**src/rtl/stopwatch_ctrl.sv**
```systemverilog
// Stopwatch control front-end: key synchronizers/debouncers and start/stop/lap/clear FSM.
// Optional LONG_PRESS_CLR_EN: holding lap/reset for LONG_PRESS_MS forces a clear to IDLE.

// Single-key synchronizer + debouncer with a registered one-cycle press pulse.
module stopwatch_debounce #(
  parameter int unsigned DB_CYC = 3
) (
  input  logic clk,
  input  logic rst,
  input  logic key_n,
  output logic level,
  output logic press
);

  localparam int unsigned CW = $clog2(DB_CYC) + 1;
  localparam logic [CW-1:0] CNT_LAST = CW'(DB_CYC - 1);

  logic [1:0]    sync_q;
  logic [CW-1:0] cnt_q;
  logic          level_last_q;

  always_ff @(posedge clk) begin
    if (rst) begin
      sync_q       <= 2'b11;
      cnt_q        <= '0;
      level        <= 1'b1;
      level_last_q <= 1'b1;
      press        <= 1'b0;
    end else begin
      sync_q <= {sync_q[0], key_n};
      // Count consecutive cycles the synchronized level disagrees; the compare
      // against CNT_LAST also keeps the counter from ever running past it.
      if (sync_q[1] == level) begin
        cnt_q <= '0;
      end else if (cnt_q >= CNT_LAST) begin
        level <= sync_q[1];
        cnt_q <= '0;
      end else begin
        cnt_q <= cnt_q + CW'(1);
      end
      level_last_q <= level;
      press        <= level_last_q & ~level;
    end
  end

endmodule

module stopwatch_ctrl #(
  parameter int unsigned CLK_HZ        = 50_000_000,
  parameter int unsigned DEBOUNCE_MS   = 20,
  parameter int unsigned LONG_PRESS_MS = 1000
) (
  input  logic       clk_50m,
  input  logic       rst,
  input  logic       key_ss_n,
  input  logic       key_lr_n,
  output logic       run,
  output logic       clr,
  output logic       freeze,
  output logic [1:0] state
);

  localparam int unsigned DB_CYC = CLK_HZ / 1000 * DEBOUNCE_MS;
  localparam int unsigned LP_CYC = CLK_HZ / 1000 * LONG_PRESS_MS;

  typedef enum logic [1:0] {
    S_IDLE = 2'b00,
    S_RUN  = 2'b01,
    S_STOP = 2'b10,
    S_LAP  = 2'b11
  } state_t;

  state_t state_q;
  logic   ss_level;
  logic   ss_press;
  logic   lr_level;
  logic   lr_press;
  logic   lp_evt;

  stopwatch_debounce #(.DB_CYC(DB_CYC)) u_db_ss (
    .clk   (clk_50m),
    .rst   (rst),
    .key_n (key_ss_n),
    .level (ss_level),
    .press (ss_press)
  );

  stopwatch_debounce #(.DB_CYC(DB_CYC)) u_db_lr (
    .clk   (clk_50m),
    .rst   (rst),
    .key_n (key_lr_n),
    .level (lr_level),
    .press (lr_press)
  );

`ifdef LONG_PRESS_CLR_EN
  localparam int unsigned LW = $clog2(LP_CYC) + 1;
  localparam logic [LW-1:0] LP_LAST = LW'(LP_CYC - 1);
  localparam logic [LW-1:0] LP_MAX  = LW'(LP_CYC);

  logic [LW-1:0] lp_cnt_q;
  logic          unused_level;

  assign unused_level = ss_level;

  // Hold-time counter; parks at LP_MAX so the event fires once per hold.
  always_ff @(posedge clk_50m) begin
    if (rst) begin
      lp_cnt_q <= '0;
      lp_evt   <= 1'b0;
    end else begin
      if (lr_level) begin
        lp_cnt_q <= '0;
      end else if (lp_cnt_q < LP_MAX) begin
        lp_cnt_q <= lp_cnt_q + LW'(1);
      end
      lp_evt <= ~lr_level && (lp_cnt_q == LP_LAST);
    end
  end
`else
  logic unused_level;

  assign unused_level = ^{ss_level, lr_level};
  assign lp_evt       = 1'b0;
`endif

  // Control FSM; run/freeze are re-decoded alongside every state change and
  // clr is refused if it was already high, so it can never stretch.
  always_ff @(posedge clk_50m) begin
    if (rst) begin
      state_q <= S_IDLE;
      run     <= 1'b0;
      freeze  <= 1'b0;
      clr     <= 1'b0;
    end else begin
      clr <= 1'b0;
      if (lp_evt) begin
        state_q <= S_IDLE;
        run     <= 1'b0;
        freeze  <= 1'b0;
        clr     <= ~clr;
      end else if (ss_press) begin
        case (state_q)
          S_RUN, S_LAP: begin
            state_q <= S_STOP;
            run     <= 1'b0;
            freeze  <= 1'b0;
          end
          default: begin
            state_q <= S_RUN;
            run     <= 1'b1;
            freeze  <= 1'b0;
          end
        endcase
      end else if (lr_press) begin
        case (state_q)
          S_IDLE: begin
            clr <= ~clr;
          end
          S_RUN: begin
            state_q <= S_LAP;
            run     <= 1'b1;
            freeze  <= 1'b1;
          end
          S_LAP: begin
            state_q <= S_RUN;
            run     <= 1'b1;
            freeze  <= 1'b0;
          end
          default: begin
            state_q <= S_IDLE;
            run     <= 1'b0;
            freeze  <= 1'b0;
            clr     <= ~clr;
          end
        endcase
      end
    end
  end

  assign state = state_q;

endmodule

```
**config.mk**
```make
export PLATFORM = asap7
export DESIGN_NAME = stopwatch_ctrl
export DESIGN_NICKNAME = d
export VERILOG_FILES = /design/src/rtl/stopwatch_ctrl.sv
export SDC_FILE = /design/constraint.sdc
export NUM_CORES = 1
export LEC_CHECK = 0
export ABC_AREA = 1
export BUFFER_PORTS_ARGS = -buffer_cell BUFx4_ASAP7_75t_R
export CAP_MARGIN = 10
export CORE_UTILIZATION = 68
export CORNER = TC
export CTS_BUF_LIST = BUFx2_ASAP7_75t_R
export DETAILED_ROUTE_END_ITERATION = 12
export GPL_ROUTABILITY_DRIVEN = 0
export GPL_TIMING_DRIVEN = 1
export PLACE_DENSITY_LB_ADDON = 0.05
export SLEW_MARGIN = 0
export SYNTH_ARGS = -nofsm -noshare
export SYNTH_HDL_FRONTEND = slang
export SYNTH_SLANG_ARGS = --single-unit
```
**constraint.sdc**
```tcl
# times in ps, capacitances in fF
create_clock -name clk_50m -period 642 [get_ports clk_50m]
set_input_delay 32.1 -clock clk_50m [delete_from_list [all_inputs] [get_ports clk_50m]]
set_output_delay 32.1 -clock clk_50m [all_outputs]
set_load 10 [all_outputs]
```
==> impl_summary.md, run 1 <==
Outcome
The run finished with clean final reports.

Timing
The number of max-slew violations in the final report is 0. Setup repair after global routing left no endpoint under its margin. The final critical-path share of the clock period is between 40% and 50%.

The headroom to the max-slew limit is between 60% and 70%. The post-route minimum period is roughly 280 ps. On the final layout, the worst hold slack is 4.208 ps.

Setup violations remaining at the end of the flow were counted as 0. The top achievable clock speed is about 3600 MHz. The worst-case clock skew is approximately 6.9 ps. The slack of the critical path is roughly 360 ps.

The measured slew at the worst slew-check pin is 125.7 ps. Adding up every negative setup slack in the final design gives 0 ps. The number of failing hold endpoints at the final stage was 0.

Place
At the placement stage, the worst setup path has a slack of around 370 ps. The number of instances in the placed design is around 370. The count of input and output buffers is 8.

After legalization and detailed placement, the total HPWL measured between 300 and 400 um.

Synth
The part of the Yosys area used for sequential elements is a little under two fifths. Among all cell types in the netlist, the one instantiated most often is NOR2x1_ASAP7_75t_R. For this run, the number of Yosys warnings is 1. The portion of synthesized cell area occupied by the leading cell type is a little under two fifths. For this run, the leading register cell type out of synthesis is DFFHQNx1_ASAP7_75t_R. The async set-reset flop share out of synthesis is 0%.

Each instance of the synthesized netlist takes up on average roughly 0.14 um2. Ranked by total cell area, the synthesized netlist is headed by DFFHQNx1_ASAP7_75t_R, NOR2x1_ASAP7_75t_R, XOR2x2_ASAP7_75t_R. The flip-flop and latch count after synthesis is between 50 and 60. The synthesized instance count is ~300. The cell area that synthesis handed to floorplanning was roughly 43 um2. The number of different library cells used by synthesis comes to 31.

Summed over all instances, the cell type with the most area after synthesis is DFFHQNx1_ASAP7_75t_R. In the synthesized netlist, the cells that appear most often are NOR2x1_ASAP7_75t_R, DFFHQNx1_ASAP7_75t_R, INVx1_ASAP7_75t_R, NAND2x1_ASAP7_75t_R, XOR2x2_ASAP7_75t_R.

Detailed routing
The number of design-rule violations left by the first detailed-router iteration is 21. The count of nets left with antenna violations once routing finished came out at 0. The routed wirelength normalized by instance count is between 1 and 1.5 um. Wires add up to a little under 500 um. After detailed routing, the number of remaining DRC violations is 0. The total via count after detailed routing is 2245. The via density per instance is 5.877. The pre-antenna-repair detailed-routing pass consisted of 3 iterations.

Power
The areal power density over the cells is approximately 3400 mW/mm2. The share of power burned in the clock network is roughly 27%. Sequential cells account for 67.6% of the total power. The maximum vdd drop is about 1.2 mV. In this run switching power makes up between 20% and 30% of total power. The switching power is 37.49 uW.

The cell-internal power is about 120 uW. The combinational power share is under 10%. The analysis attributes to cell leakage a power of between 30 and 40 nW.

GRT
Entering global routing, the biggest net connects 20 pins. The total routing resource utilization after global routing is 7.060%. The first global-routing pass estimated 922 um of wire. The number of global-route vias before repair came to around 2300. The overall overflow remaining after global route is 0.

Critical path
The arrival time at the worst endpoint is 334 ps. The path type of the worst setup path is register to register. At the worst endpoint, the required time is 697 ps. The endpoint type of the worst setup path is a register. The highest fanout seen on the critical path is 19. The launching element type of the critical path is a register.

Clock tree
The clock tree root driver cell is BUFx2_ASAP7_75t_R. The later pin in the worst-skew pair is clocked with a latency of ~60 ps. In this run the deepest clock path goes through 2 buffers. The number of buffers created by CTS is 5. After clock tree synthesis, the repair step resized 0 gates. The level count of the clock H-tree is 2. CTS saw 56 sinks. The TritonCTS clock tree is built. The clock slew seen by the registers of the worst setup and hold paths is about 50 ps.

Floorplanning
The effective utilization at floorplan is 68.99%. The die covers a little under 100 um2. The total I/O pin count is 9.

The floorplan step set the die height to approximately 9.9 um. The floorplan row count is 29. The standard cell core area is ~62 um2. The floorplan step set the die width to slightly below 10 um.

Final layout
The antenna cell count is 0. Once layout is complete, the utilization of the core stands at 73.05%. Compared with the post-synthesis result, the final layout area differs by 5.889%. The share of post-route cells with drive strength above 1 is 25.31%. The number of nets at the end of the flow is between 300 and 400.

The fill cell total of the finished layout is ~300. The count of cells in the finished layout, fillers not included, comes to 382.

Job
The max-capacitance violation count is 0.

Hold path
The path class of the tightest hold or removal check is input port to register.
## sequential cells by signal, indices dropped and copies added, names as in the netlist
name	cells
u_db_ss.press	1
u_db_lr.sync_q	2
clr	1
state	1
u_db_ss.level	1
u_db_ss.level_last_q	1
u_db_lr.level_last_q	1
u_db_lr.press	1
run	1
freeze	1
u_db_ss.sync_q	2
u_db_lr.level	1
u_db_ss.cnt_q	21
u_db_lr.cnt_q	21
## layer usage
layer | wire [um] | track usage, % | vias up
M5 | 8 | 1.596 | 0
M1 | - | - | 979
M2 | 213 | 15.70 | 1216
M4 | 16 | 2.026 | 13
M6 | 0 | 0 | 0
M7 | 0 | 0 | -
M3 | 259 | 14.87 | 37
## through the flow
step | power (mW) | instance area (um2)
finish | 0.1547 | 45.10
global route | 0.1585 | 45.10
CTS | 0.1556 | 45.10
detailed placement | 0.1173 | 44.31
global placement | 0.1172 | 44.31
floorplan | 0.1166 | 42.63
## final cells by class
cell class,instances,area [um2],share of cell area [%]
clock buffer,6,0.4374,0.9699
clock inverter,2,0.1312,0.2910
inverter,40,1.808,4.009
multi-input combinational,207,23.58,52.28
sequential,56,16.33,36.21
tap,58,1.691,3.750
tie,2,0.08748,0.1940
timing repair buffer,11,1.035,2.296
## critical path, cell delays in order (launching register included)
cell and delay [ps]:
DFFHQNx1_ASAP7_75t_R 88, NAND3x2_ASAP7_75t_R 31, INVx1_ASAP7_75t_R 14, OAI21x1_ASAP7_75t_R 14, AOI21x1_ASAP7_75t_R 27, NAND3x2_ASAP7_75t_R 70
NOR2x1_ASAP7_75t_R 29
## final timing paths
check / startpoint / to / slack [ps] / cells past startpoint
setup / recovery: u_db_ss.cnt_q[7] / u_db_ss.cnt_q[17] / 363 / 6
hold / removal: rst / state[1] / 4 / 3
setup reg to reg: u_db_ss.cnt_q[7] / u_db_ss.cnt_q[17] / 363 / 6
hold reg to reg: u_db_ss.sync_q[0] / u_db_ss.sync_q[1] / 44 / 1
## placed cells by master (no fill, tap or decap), types with 7 or more instances in the layout
| master | netlist | layout |
|---|---|---|
| NOR2x2_ASAP7_75t_R | 8 | 8 |
| NOR2x1_ASAP7_75t_R | 59 | 59 |
| BUFx2_ASAP7_75t_R | 1 | 9 |
| NAND3x1_ASAP7_75t_R | 11 | 11 |
| OAI21x1_ASAP7_75t_R | 10 | 10 |
| AND3x1_ASAP7_75t_R | 7 | 7 |
| AOI21x1_ASAP7_75t_R | 11 | 11 |
| INVx1_ASAP7_75t_R | 37 | 37 |
| OA21x2_ASAP7_75t_R | 9 | 9 |
| NAND2x1_ASAP7_75t_R | 33 | 33 |
| BUFx4_ASAP7_75t_R | 0 | 8 |
| DFFHQNx1_ASAP7_75t_R | 56 | 56 |
| XOR2x2_ASAP7_75t_R | 21 | 21 |
## cells by family after synthesis
group / Yosys count / synth area share, %
buffers and inverters: 45 / 6.197
DFF: 56 / 38.34
and+or+nand+nor: 146 / 36.25
AOI/OAI and AO/OA: 34 / 8.935
other: 1 / 0.1027
xor gates and xnor gates: 27 / 10.17
## what timing repair did
action	CTS	global route
endpoints found under the hold margin	6	0
setup buffers	0	0
hold buffers	3	0
## power groups by stage
stage                     Combinational [mW]  Sequential, mW  Clock, mW
final                                0.00823           0.105     0.0420
after global routing                 0.00858           0.105     0.0452
after CTS                            0.00828           0.105     0.0428
after detailed placement             0.00795           0.109          0
after global placement               0.00791           0.109          0
after floorplan                      0.00745           0.109          0
No activity file was read; power rests on OpenSTA's default activity.
==> run 2, diff against run 1 <==
ABC_AREA = 0   (was 1)
CORE_UTILIZATION = 63   (was 68)
clock period = 270 ps   (was 642 ps; I/O delays follow)
==> run 2 against run 1 <==
The flow now finishes with violations (setup timing). Count of clock-buffer cells in the layout decreased by 1. Largest cell class is now flip-flops and latches. Clock power is 130% higher. Sequential power up 130%. Critical path depth unchanged. Largest power group unchanged. Cell count fell by 5.8%. First-iteration DRC count up 52%. Routed wire length is 8.9% higher.
==> impl_summary.md, run 2 <==
Critical path
The launching element type of the critical path is a register. The largest individual stage delay along the critical path comes from the cell DFFHQNx1_ASAP7_75t_R. Data on the critical path is required at its endpoint by about 320 ps. The largest single stage delay on the critical path is about 60 ps. The setup path with the least slack is of type register to register. The arrival time at the worst endpoint is roughly 330 ps. Traced cell by cell, the critical path runs through OR5x1, BUFx3, OR4x1, OR4x1, NAND2x1, AND3x1. The endpoint type of the worst setup path is a register. The most numerous cell on the critical path is OR4x1_ASAP7_75t_R. The highest fanout seen on the critical path is 4.

Detailed routing
The total via count after detailed routing is 2312. Summed over all nets, wire length on M3 after detailed routing comes to ~300 um. Before antenna repair, the detailed router went through 4 iterations.

After detailed routing, the total wire length is 541 um. The routed design uses between 20 and 30 um of M4 wire. The number of nets still failing antenna checks after routing is 0. The detailed router finished its first iteration with 32 violations.

For this block, wires on M2 add up to around 210 um. The routed wirelength normalized by instance count is 1.503 um. The count of unresolved DRC violations after routing is 0. Dividing the detail-routed via count by the number of cells gives between 6 and 7.

Place
The count of input and output buffers is 8. Summed over all nets, the half-perimeter wirelength after detailed placement is about 380 um. The post-place setup slack is -23.07 ps.

GRT
The first-pass GRT wire length is approximately 880 um. The number of global-route vias before repair is 2203. The overall overflow remaining after global route is 0. The pin count of the biggest net entering global routing is 17. The total routing resource utilization after global routing is under 10%.

Synth
For this run, the number of Yosys warnings is 1. The post-synthesis adder-cell area fraction is 0%. The main combinational cell family by area after synthesis is simple AND/OR/NAND/NOR gates. The async set-reset flop share out of synthesis is 0%.

The post-synthesis compound-gate area fraction is approximately 7.6%. Synthesis inferred 56 register bits. Synthesis produced a netlist whose cell count is approximately 240.

The dominant register cell in the synthesized netlist is DFFHQNx1_ASAP7_75t_R. Sorting the synthesized cells by how often they occur yields DFFHQNx1_ASAP7_75t_R, NAND2x1_ASAP7_75t_R, AND3x1_ASAP7_75t_R, OR4x1_ASAP7_75t_R. The synthesized netlist devotes a little over a third of its cell area to simple gates.

By area the synthesized netlist is led by DFFHQNx1_ASAP7_75t_R, NAND2x1_ASAP7_75t_R, AND3x1_ASAP7_75t_R. The average instance in the mapped netlist occupies between 0.1 and 0.15 um2. Sequential elements use around half of the synthesized area.

The cell type contributing the most total cell area after synthesis is DFFHQNx1_ASAP7_75t_R. The parity-gate share of the synthesized area counting xor and xnor cells is roughly 4.8%. The area of the mapped netlist is ~33 um2. In this run the biggest area consumer among cell types represents 48.78% of the synthesized area. The netlist uses 23 different library cells. Yosys instantiated no cell more often than DFFHQNx1_ASAP7_75t_R.

Timing
The number of max-slew violations in the final report is 0. The worst-case clock skew is ~6.7 ps. Setup repair after global routing could not meet its margin everywhere.

Derived from the worst setup path, the maximum achievable clock frequency is between 3000 and 4000 MHz. The number of failing hold endpoints at the final stage is 0. After layout, the worst path uses 105.4% of the clock period. The post-route minimum period is about 280 ps. The slack of the critical path is -14.49 ps. In this run the tightest slew margin relative to its limit is 80.00%. At the pin with the least slew margin, the transition time is between 60 and 70 ps. Setup violations remaining at the end of the flow were counted as 22.

Floorplanning
The die covers 86.29 um2. In this run the count of I/O pins placed on the die edge is 9. The core region is around 51 um2. The vertical die dimension is a little over 9 um. For this configuration, the core starts out at a cell density of roughly 66%. From left edge to right edge, the die measures 9.289 um.

The floorplan row count is 26.

Final layout
The largest registers in the layout are u_db_lr.cnt_q (21), u_db_ss.cnt_q (21). The share of post-route cells with drive strength above 1 is 40.58%. The library cells used most frequently in the layout, excluding fill and tap cells, are DFFHQNx1_ASAP7_75t_R, BUFx3_ASAP7_75t_R, NAND2x1_ASAP7_75t_R. The antenna cell count is 0. Compared with the post-synthesis result, the final layout area differs by 24.43%.

Leaving out fill and tap cells, the most frequent cell in the layout is DFFHQNx1_ASAP7_75t_R. The number of nets at the end of the flow is 312.

Clock tree
Clock tree synthesis found a total of 56 sinks. In this run the deepest clock path goes through 2 buffers. The number of buffers created by CTS is 5. The level count of the clock H-tree is 2. The TritonCTS clock tree is built. The clock slew seen by the registers of the worst setup and hold paths is between 40 and 50 ps. For the worst-skew pair, the clock arrives at the later sink with an insertion delay of slightly below 60 ps. The clock tree root driver cell is BUFx2_ASAP7_75t_R.

Power
Dividing total power by cell area gives a power density of 8563 mW/mm2. The total chip power is roughly 360 uW. The maximum vdd drop is 2.188 mV. In this run the static leakage power is 45.52 nW.

Outcome
The run finished, with violations left. The checks that failed: setup timing.

Hold path
The min-delay analysis places its worst path in the category input port to register.

Job
The tool flagged a number of max-cap violations equal to 0.
run 2: kinds of logic (layout without fill, tap and decap cells):
| logic type | Yosys count | count (layout) |
|---|---|---|
| other cells | 1 | 2 |
| xor+xnor | 10 | 10 |
| buf+inv | 19 | 87 |
| flops | 56 | 56 |
| simple gates | 129 | 129 |
| compound gates | 24 | 24 |
run 2: worst max-delay path, delay by kind of cell, from the launching register on:
kind,cells,cell delay [ps]
simple gates,5,186
flops,1,61
buf+inv,1,23
run 2: final timing paths:
check	start	end	slack (ps)	cells past startpoint
setup / recovery	u_db_ss.cnt_q[3]	u_db_ss.cnt_q[11]	-14	6
hold / removal	rst	u_db_ss.sync_q[1]	9	4
setup reg to reg	u_db_ss.cnt_q[3]	u_db_ss.cnt_q[11]	-14	6
hold reg to reg	u_db_ss.sync_q[0]	u_db_ss.sync_q[1]	45	1
run 2: area by class of cell:
class	count	area [um2]
Clock buffer	5	0.3645
Clock inverter	2	0.1458
Fill cell	236	9.142
Inverter	10	0.4374
Multi-Input combinational cell	163	16.23
Sequential cell	56	16.33
Tap cell	52	1.516
Tie cell	2	0.08748
Timing Repair Buffer	70	6.546
run 2: metal layers:
metal	track usage (%)	vias to the layer above	share of wire, %
M1	-	959	-
M2	15.69	1241	38
M3	17.01	101	55
M4	1.875	11	5.2
M5	1.615	0	1.7
M6	0	0	0
M7	0	-	0
run 2: where the power goes:
group	leakage, nW	switching, mW	internal, mW
Sequential	12.3	0.00142	0.245
Combinational	32.8	0.00662	0.00812
Clock	0.495	0.0738	0.0221
Total	45.5	0.0819	0.275
run 2: per-stage QoR:
step / instance area, um2 / utilization, % / hold WS (ps) / TNS, ps / instances
floorplan: 33.85 / - / 23.62 / -377.8 / 240
global placement: 38.71 / 76.21 / 46.91 / -123.5 / 329
detailed placement: 38.71 / 76.21 / 46.60 / -260.2 / 329
CTS: 40.82 / 80.37 / 10.30 / -197.0 / 354
global route: 41.66 / 82.00 / 10.52 / -302.5 / 360
finish: 41.66 / 82.00 / 9.417 / -115.6 / 360
run 2: what timing repair did:
action	CTS	global route
pin swaps	14	26
cloned	1	2
endpoints found under the hold margin	4	0
gates resized for setup	3	9
hold buffers	7	0
setup endpoints to repair	40	31
setup buffers	10	4
==> run 3, diff against run 2 <==
--- a/config.mk
+++ b/config.mk
@@ -9,4 +9,5 @@
 export BUFFER_PORTS_ARGS = -buffer_cell BUFx4_ASAP7_75t_R
 export CAP_MARGIN = 10
+export CORE_ASPECT_RATIO = 1.75
 export CORE_UTILIZATION = 63
 export CORNER = TC
@@ -16,4 +17,5 @@
 export GPL_TIMING_DRIVEN = 1
 export PLACE_DENSITY_LB_ADDON = 0.05
+export REMOVE_ABC_BUFFERS = 1
 export SLEW_MARGIN = 0
 export SYNTH_ARGS = -nofsm -noshare
==> constraint.sdc (replaced) <==
# times in ps, capacitances in fF
create_clock -name clk_50m -period 270 [get_ports clk_50m]
set_input_delay 27 -clock clk_50m [delete_from_list [all_inputs] [get_ports clk_50m]]
set_output_delay 27 -clock clk_50m [all_outputs]
set_load 10 [all_outputs]
==> run 3 against run 2 <==
The flow still finishes with violations (setup timing). Clock power grew 3.0%. Setup slack lost 1.0 ps. Count of clock-buffer cells in the layout is the same. Routed wire length grew 2.2%. Sequential power is essentially flat. Clock skew grew 0.39 ps. Power grew 0.77%. Maximum frequency shrank 0.35%. Largest power group unchanged. Non-clock buffer count grew 7. Critical path depth is the same.
==> impl_summary.md, run 3 (synthesized netlist as in run 2, its figures left out) <==
GRT
For this run, global-route usage on M2 was measured as 13.49%. The most congested layer reported by global routing is M3. The number of global-route vias before repair is 2261.

For this run, global-route usage on M3 was measured as 18.45%. Global routing used approximately 7.5% of the available tracks. The first-pass GRT wire length is about 890 um. Entering global routing, the biggest net connects 17 pins. After global routing the overflow that remains totals 0. Global routing used 1.488% of the available M4 tracks.

Final layout
The number of nets at the end of the flow is between 300 and 400. The final design utilization is between 80 and 90%. 0 antenna diodes ended up in the layout. Cells with a size suffix above 1 make up ~42% of the layout. The layout overhead on the synthesized area is 28.05%.

The post-layout instance count excluding filler cells is ~390. Leaving out fill and tap cells, the most frequent cells in the layout are BUFx3_ASAP7_75t_R, DFFHQNx1_ASAP7_75t_R, NAND2x1_ASAP7_75t_R. In the final layout, the registers with the most flip-flops are u_db_lr.cnt_q (21), u_db_ss.cnt_q (21).

The most common library cell in the layout ignoring fill and taps is BUFx3_ASAP7_75t_R.

Place
The final HPWL from detailed placement is between 300 and 400 um. The number of instances in the placed design is roughly 350. The count of input and output buffers is 8. The post-place setup slack is -12.63 ps.

Power
The leakage power is 47.23 nW. Dividing total power by cell area gives a power density of ~8400 mW/mm2. In this run switching power makes up 23.38% of total power. Of the total power, combinational logic draws under 10%. The maximum vdd drop is 5.484 mV. The share of power burned in the clock network is 27.5%. Cell internal power was estimated by the tool at between 200 and 300 uW. The analysis attributes to net switching a power of around 84 uW. The sequential power share is 68.4%.

Timing
For the pin with the worst max-slew slack, the measured transition is 55.86 ps. Setup repair after global routing could not meet its margin everywhere. The final critical-path share of the clock period is 105.7%. For the finished layout, the period the worst path requires is ~290 ps.

After layout, the worst setup slack is -15.50 ps. The number of failing hold endpoints at the final stage was 0. The number of max-slew violations in the final report is 0. The worst pin sits at a relative slew slack of 82.54%.

The number of setup violations in the final report is 17. Static timing analysis puts the maximum clock frequency at about 3500 MHz. Between clock sinks in the finished design, the worst skew comes to between 7 and 8 ps.

Floorplanning
The total I/O pin count is 9. The vertical die dimension is ~12 um. The effective utilization at floorplan is between 60 and 70%.

The core region is slightly above 50 um2. In this run the core area contains 35 standard-cell rows. The die area is just under 90 um2.

The die width is ~7.5 um.

Clock tree
The clock tree root driver cell is BUFx2_ASAP7_75t_R. The later-pin clock latency in the skew report is 60 ps. The number of buffers on the longest clock path is 2. Clock-pin slew was measured on the worst setup and hold paths at 50 ps. The number of buffers created by CTS is 5. In this run the number of H-tree levels came out at 2. The CTS sink count is 56. TritonCTS built the clock tree.

Detailed routing
After detailed routing, the average wire length per cell comes to 1.433 um. The count of nets left with antenna violations once routing finished came out at 0. After the first detailed-routing iteration, the DRC count stood at 48. The iteration count of the initial detailed-routing pass is 4. The wire length after detailed routing is about 550 um. The count of unresolved DRC violations after routing is 0.

The total via count after detailed routing is ~2300. Using the TritonRoute via totals, the vias-per-cell ratio works out to 5.912.

Critical path
STA puts the critical path data required time at 316 ps. The path type of the worst setup path is register to register. Across all register-to-register paths, the minimum setup slack is -15 ps.

The arrival time at the worst endpoint is 332 ps. STA classifies the critical path endpoint as a register. The launching element type of the critical path is a register. The highest fanout seen on the critical path is 3.

Job
The max-capacitance violation count is 0.

Outcome
The final reports fail on setup timing. The flow ran to the end, but the final reports show violations.

Hold path
The worst min-delay path class is input port to register.
[run 3: changes by cell type in the layout (fill, tap and decap cells not counted), sizes merged]
| cell | change |
|---|---|
| INV | +1 |
| BUF | +7 |
[run 3: critical path, stage by stage (launching register included)]
cell                  delay [ps]
DFFHQNx1_ASAP7_75t_R          63
OR5x1_ASAP7_75t_R             57
BUFx3_ASAP7_75t_R             24
OR4x1_ASAP7_75t_R             41
OR4x1_ASAP7_75t_R             46
NAND2x1_ASAP7_75t_R           14
AND3x1_ASAP7_75t_R            26
[run 3: repair_timing]
| item | in CTS | in global routing |
|---|---|---|
| setup buffers | 10 | 9 |
| pin swaps | 21 | 31 |
| endpoints found under the hold margin | 2 | 0 |
| endpoints found under the setup margin | 21 | 36 |
| hold buffers | 4 | 0 |
| gates resized for setup | 0 | 15 |
| gates cloned | 0 | 1 |
[run 3: through the flow]
step / power (mW) / setup TNS [ps] / area (um2) / hold slack, ps
global placement: 0.2696 / -46.69 / 39.67 / 46.23
floorplan: 0.2652 / -692.8 / 32.76 / 37.12
detailed placement: 0.2698 / -68.27 / 39.67 / 46.58
finish: 0.3594 / -106.3 / 42.87 / 7.632
CTS: 0.3591 / -90.25 / 41.39 / 7.233
global route: 0.3671 / -240.7 / 42.87 / 5.884
[run 3: worst paths after layout]
kind / end / cells past startpoint / from
setup / recovery: u_db_ss.cnt_q[11] / 6 / u_db_ss.cnt_q[3]
hold / removal: u_db_ss.sync_q[0] / 3 / rst
setup reg to reg: u_db_ss.cnt_q[11] / 6 / u_db_ss.cnt_q[3]
hold reg to reg: u_db_lr.sync_q[1] / 1 / u_db_lr.sync_q[0]
[run 3: power by group through the flow]
| stage | clock, mW | combinational, mW | sequential [mW] |
|---|---|---|---|
| 2_1_floorplan | 0 | 0.00776 | 0.257 |
| 3_3_place_gp | 0 | 0.0122 | 0.257 |
| 3_5_place_dp | 0 | 0.0124 | 0.257 |
| 4_1_cts | 0.0995 | 0.0136 | 0.246 |
| 5_1_grt | 0.106 | 0.0153 | 0.246 |
| 6_report | 0.0988 | 0.0146 | 0.246 |
[run 3: final cells by class]
class | instances | area (um2)
Inverter | 10 | 0.4374
Timing Repair Buffer | 77 | 7.261
Multi-Input combinational cell | 163 | 16.15
Clock inverter | 3 | 0.1895
Fill cell | 229 | 8.675
Tie cell | 2 | 0.08748
Clock buffer | 5 | 0.3645
Sequential cell | 56 | 16.33
Tap cell | 70 | 2.041
[run 3: metal layers]
layer | wire, um | up-vias
M5 | 13 | 0
M6 | 0 | 0
M3 | 333 | 56
M7 | 0 | -
M2 | 191 | 1235
M1 | - | 974
M4 | 14 | 17
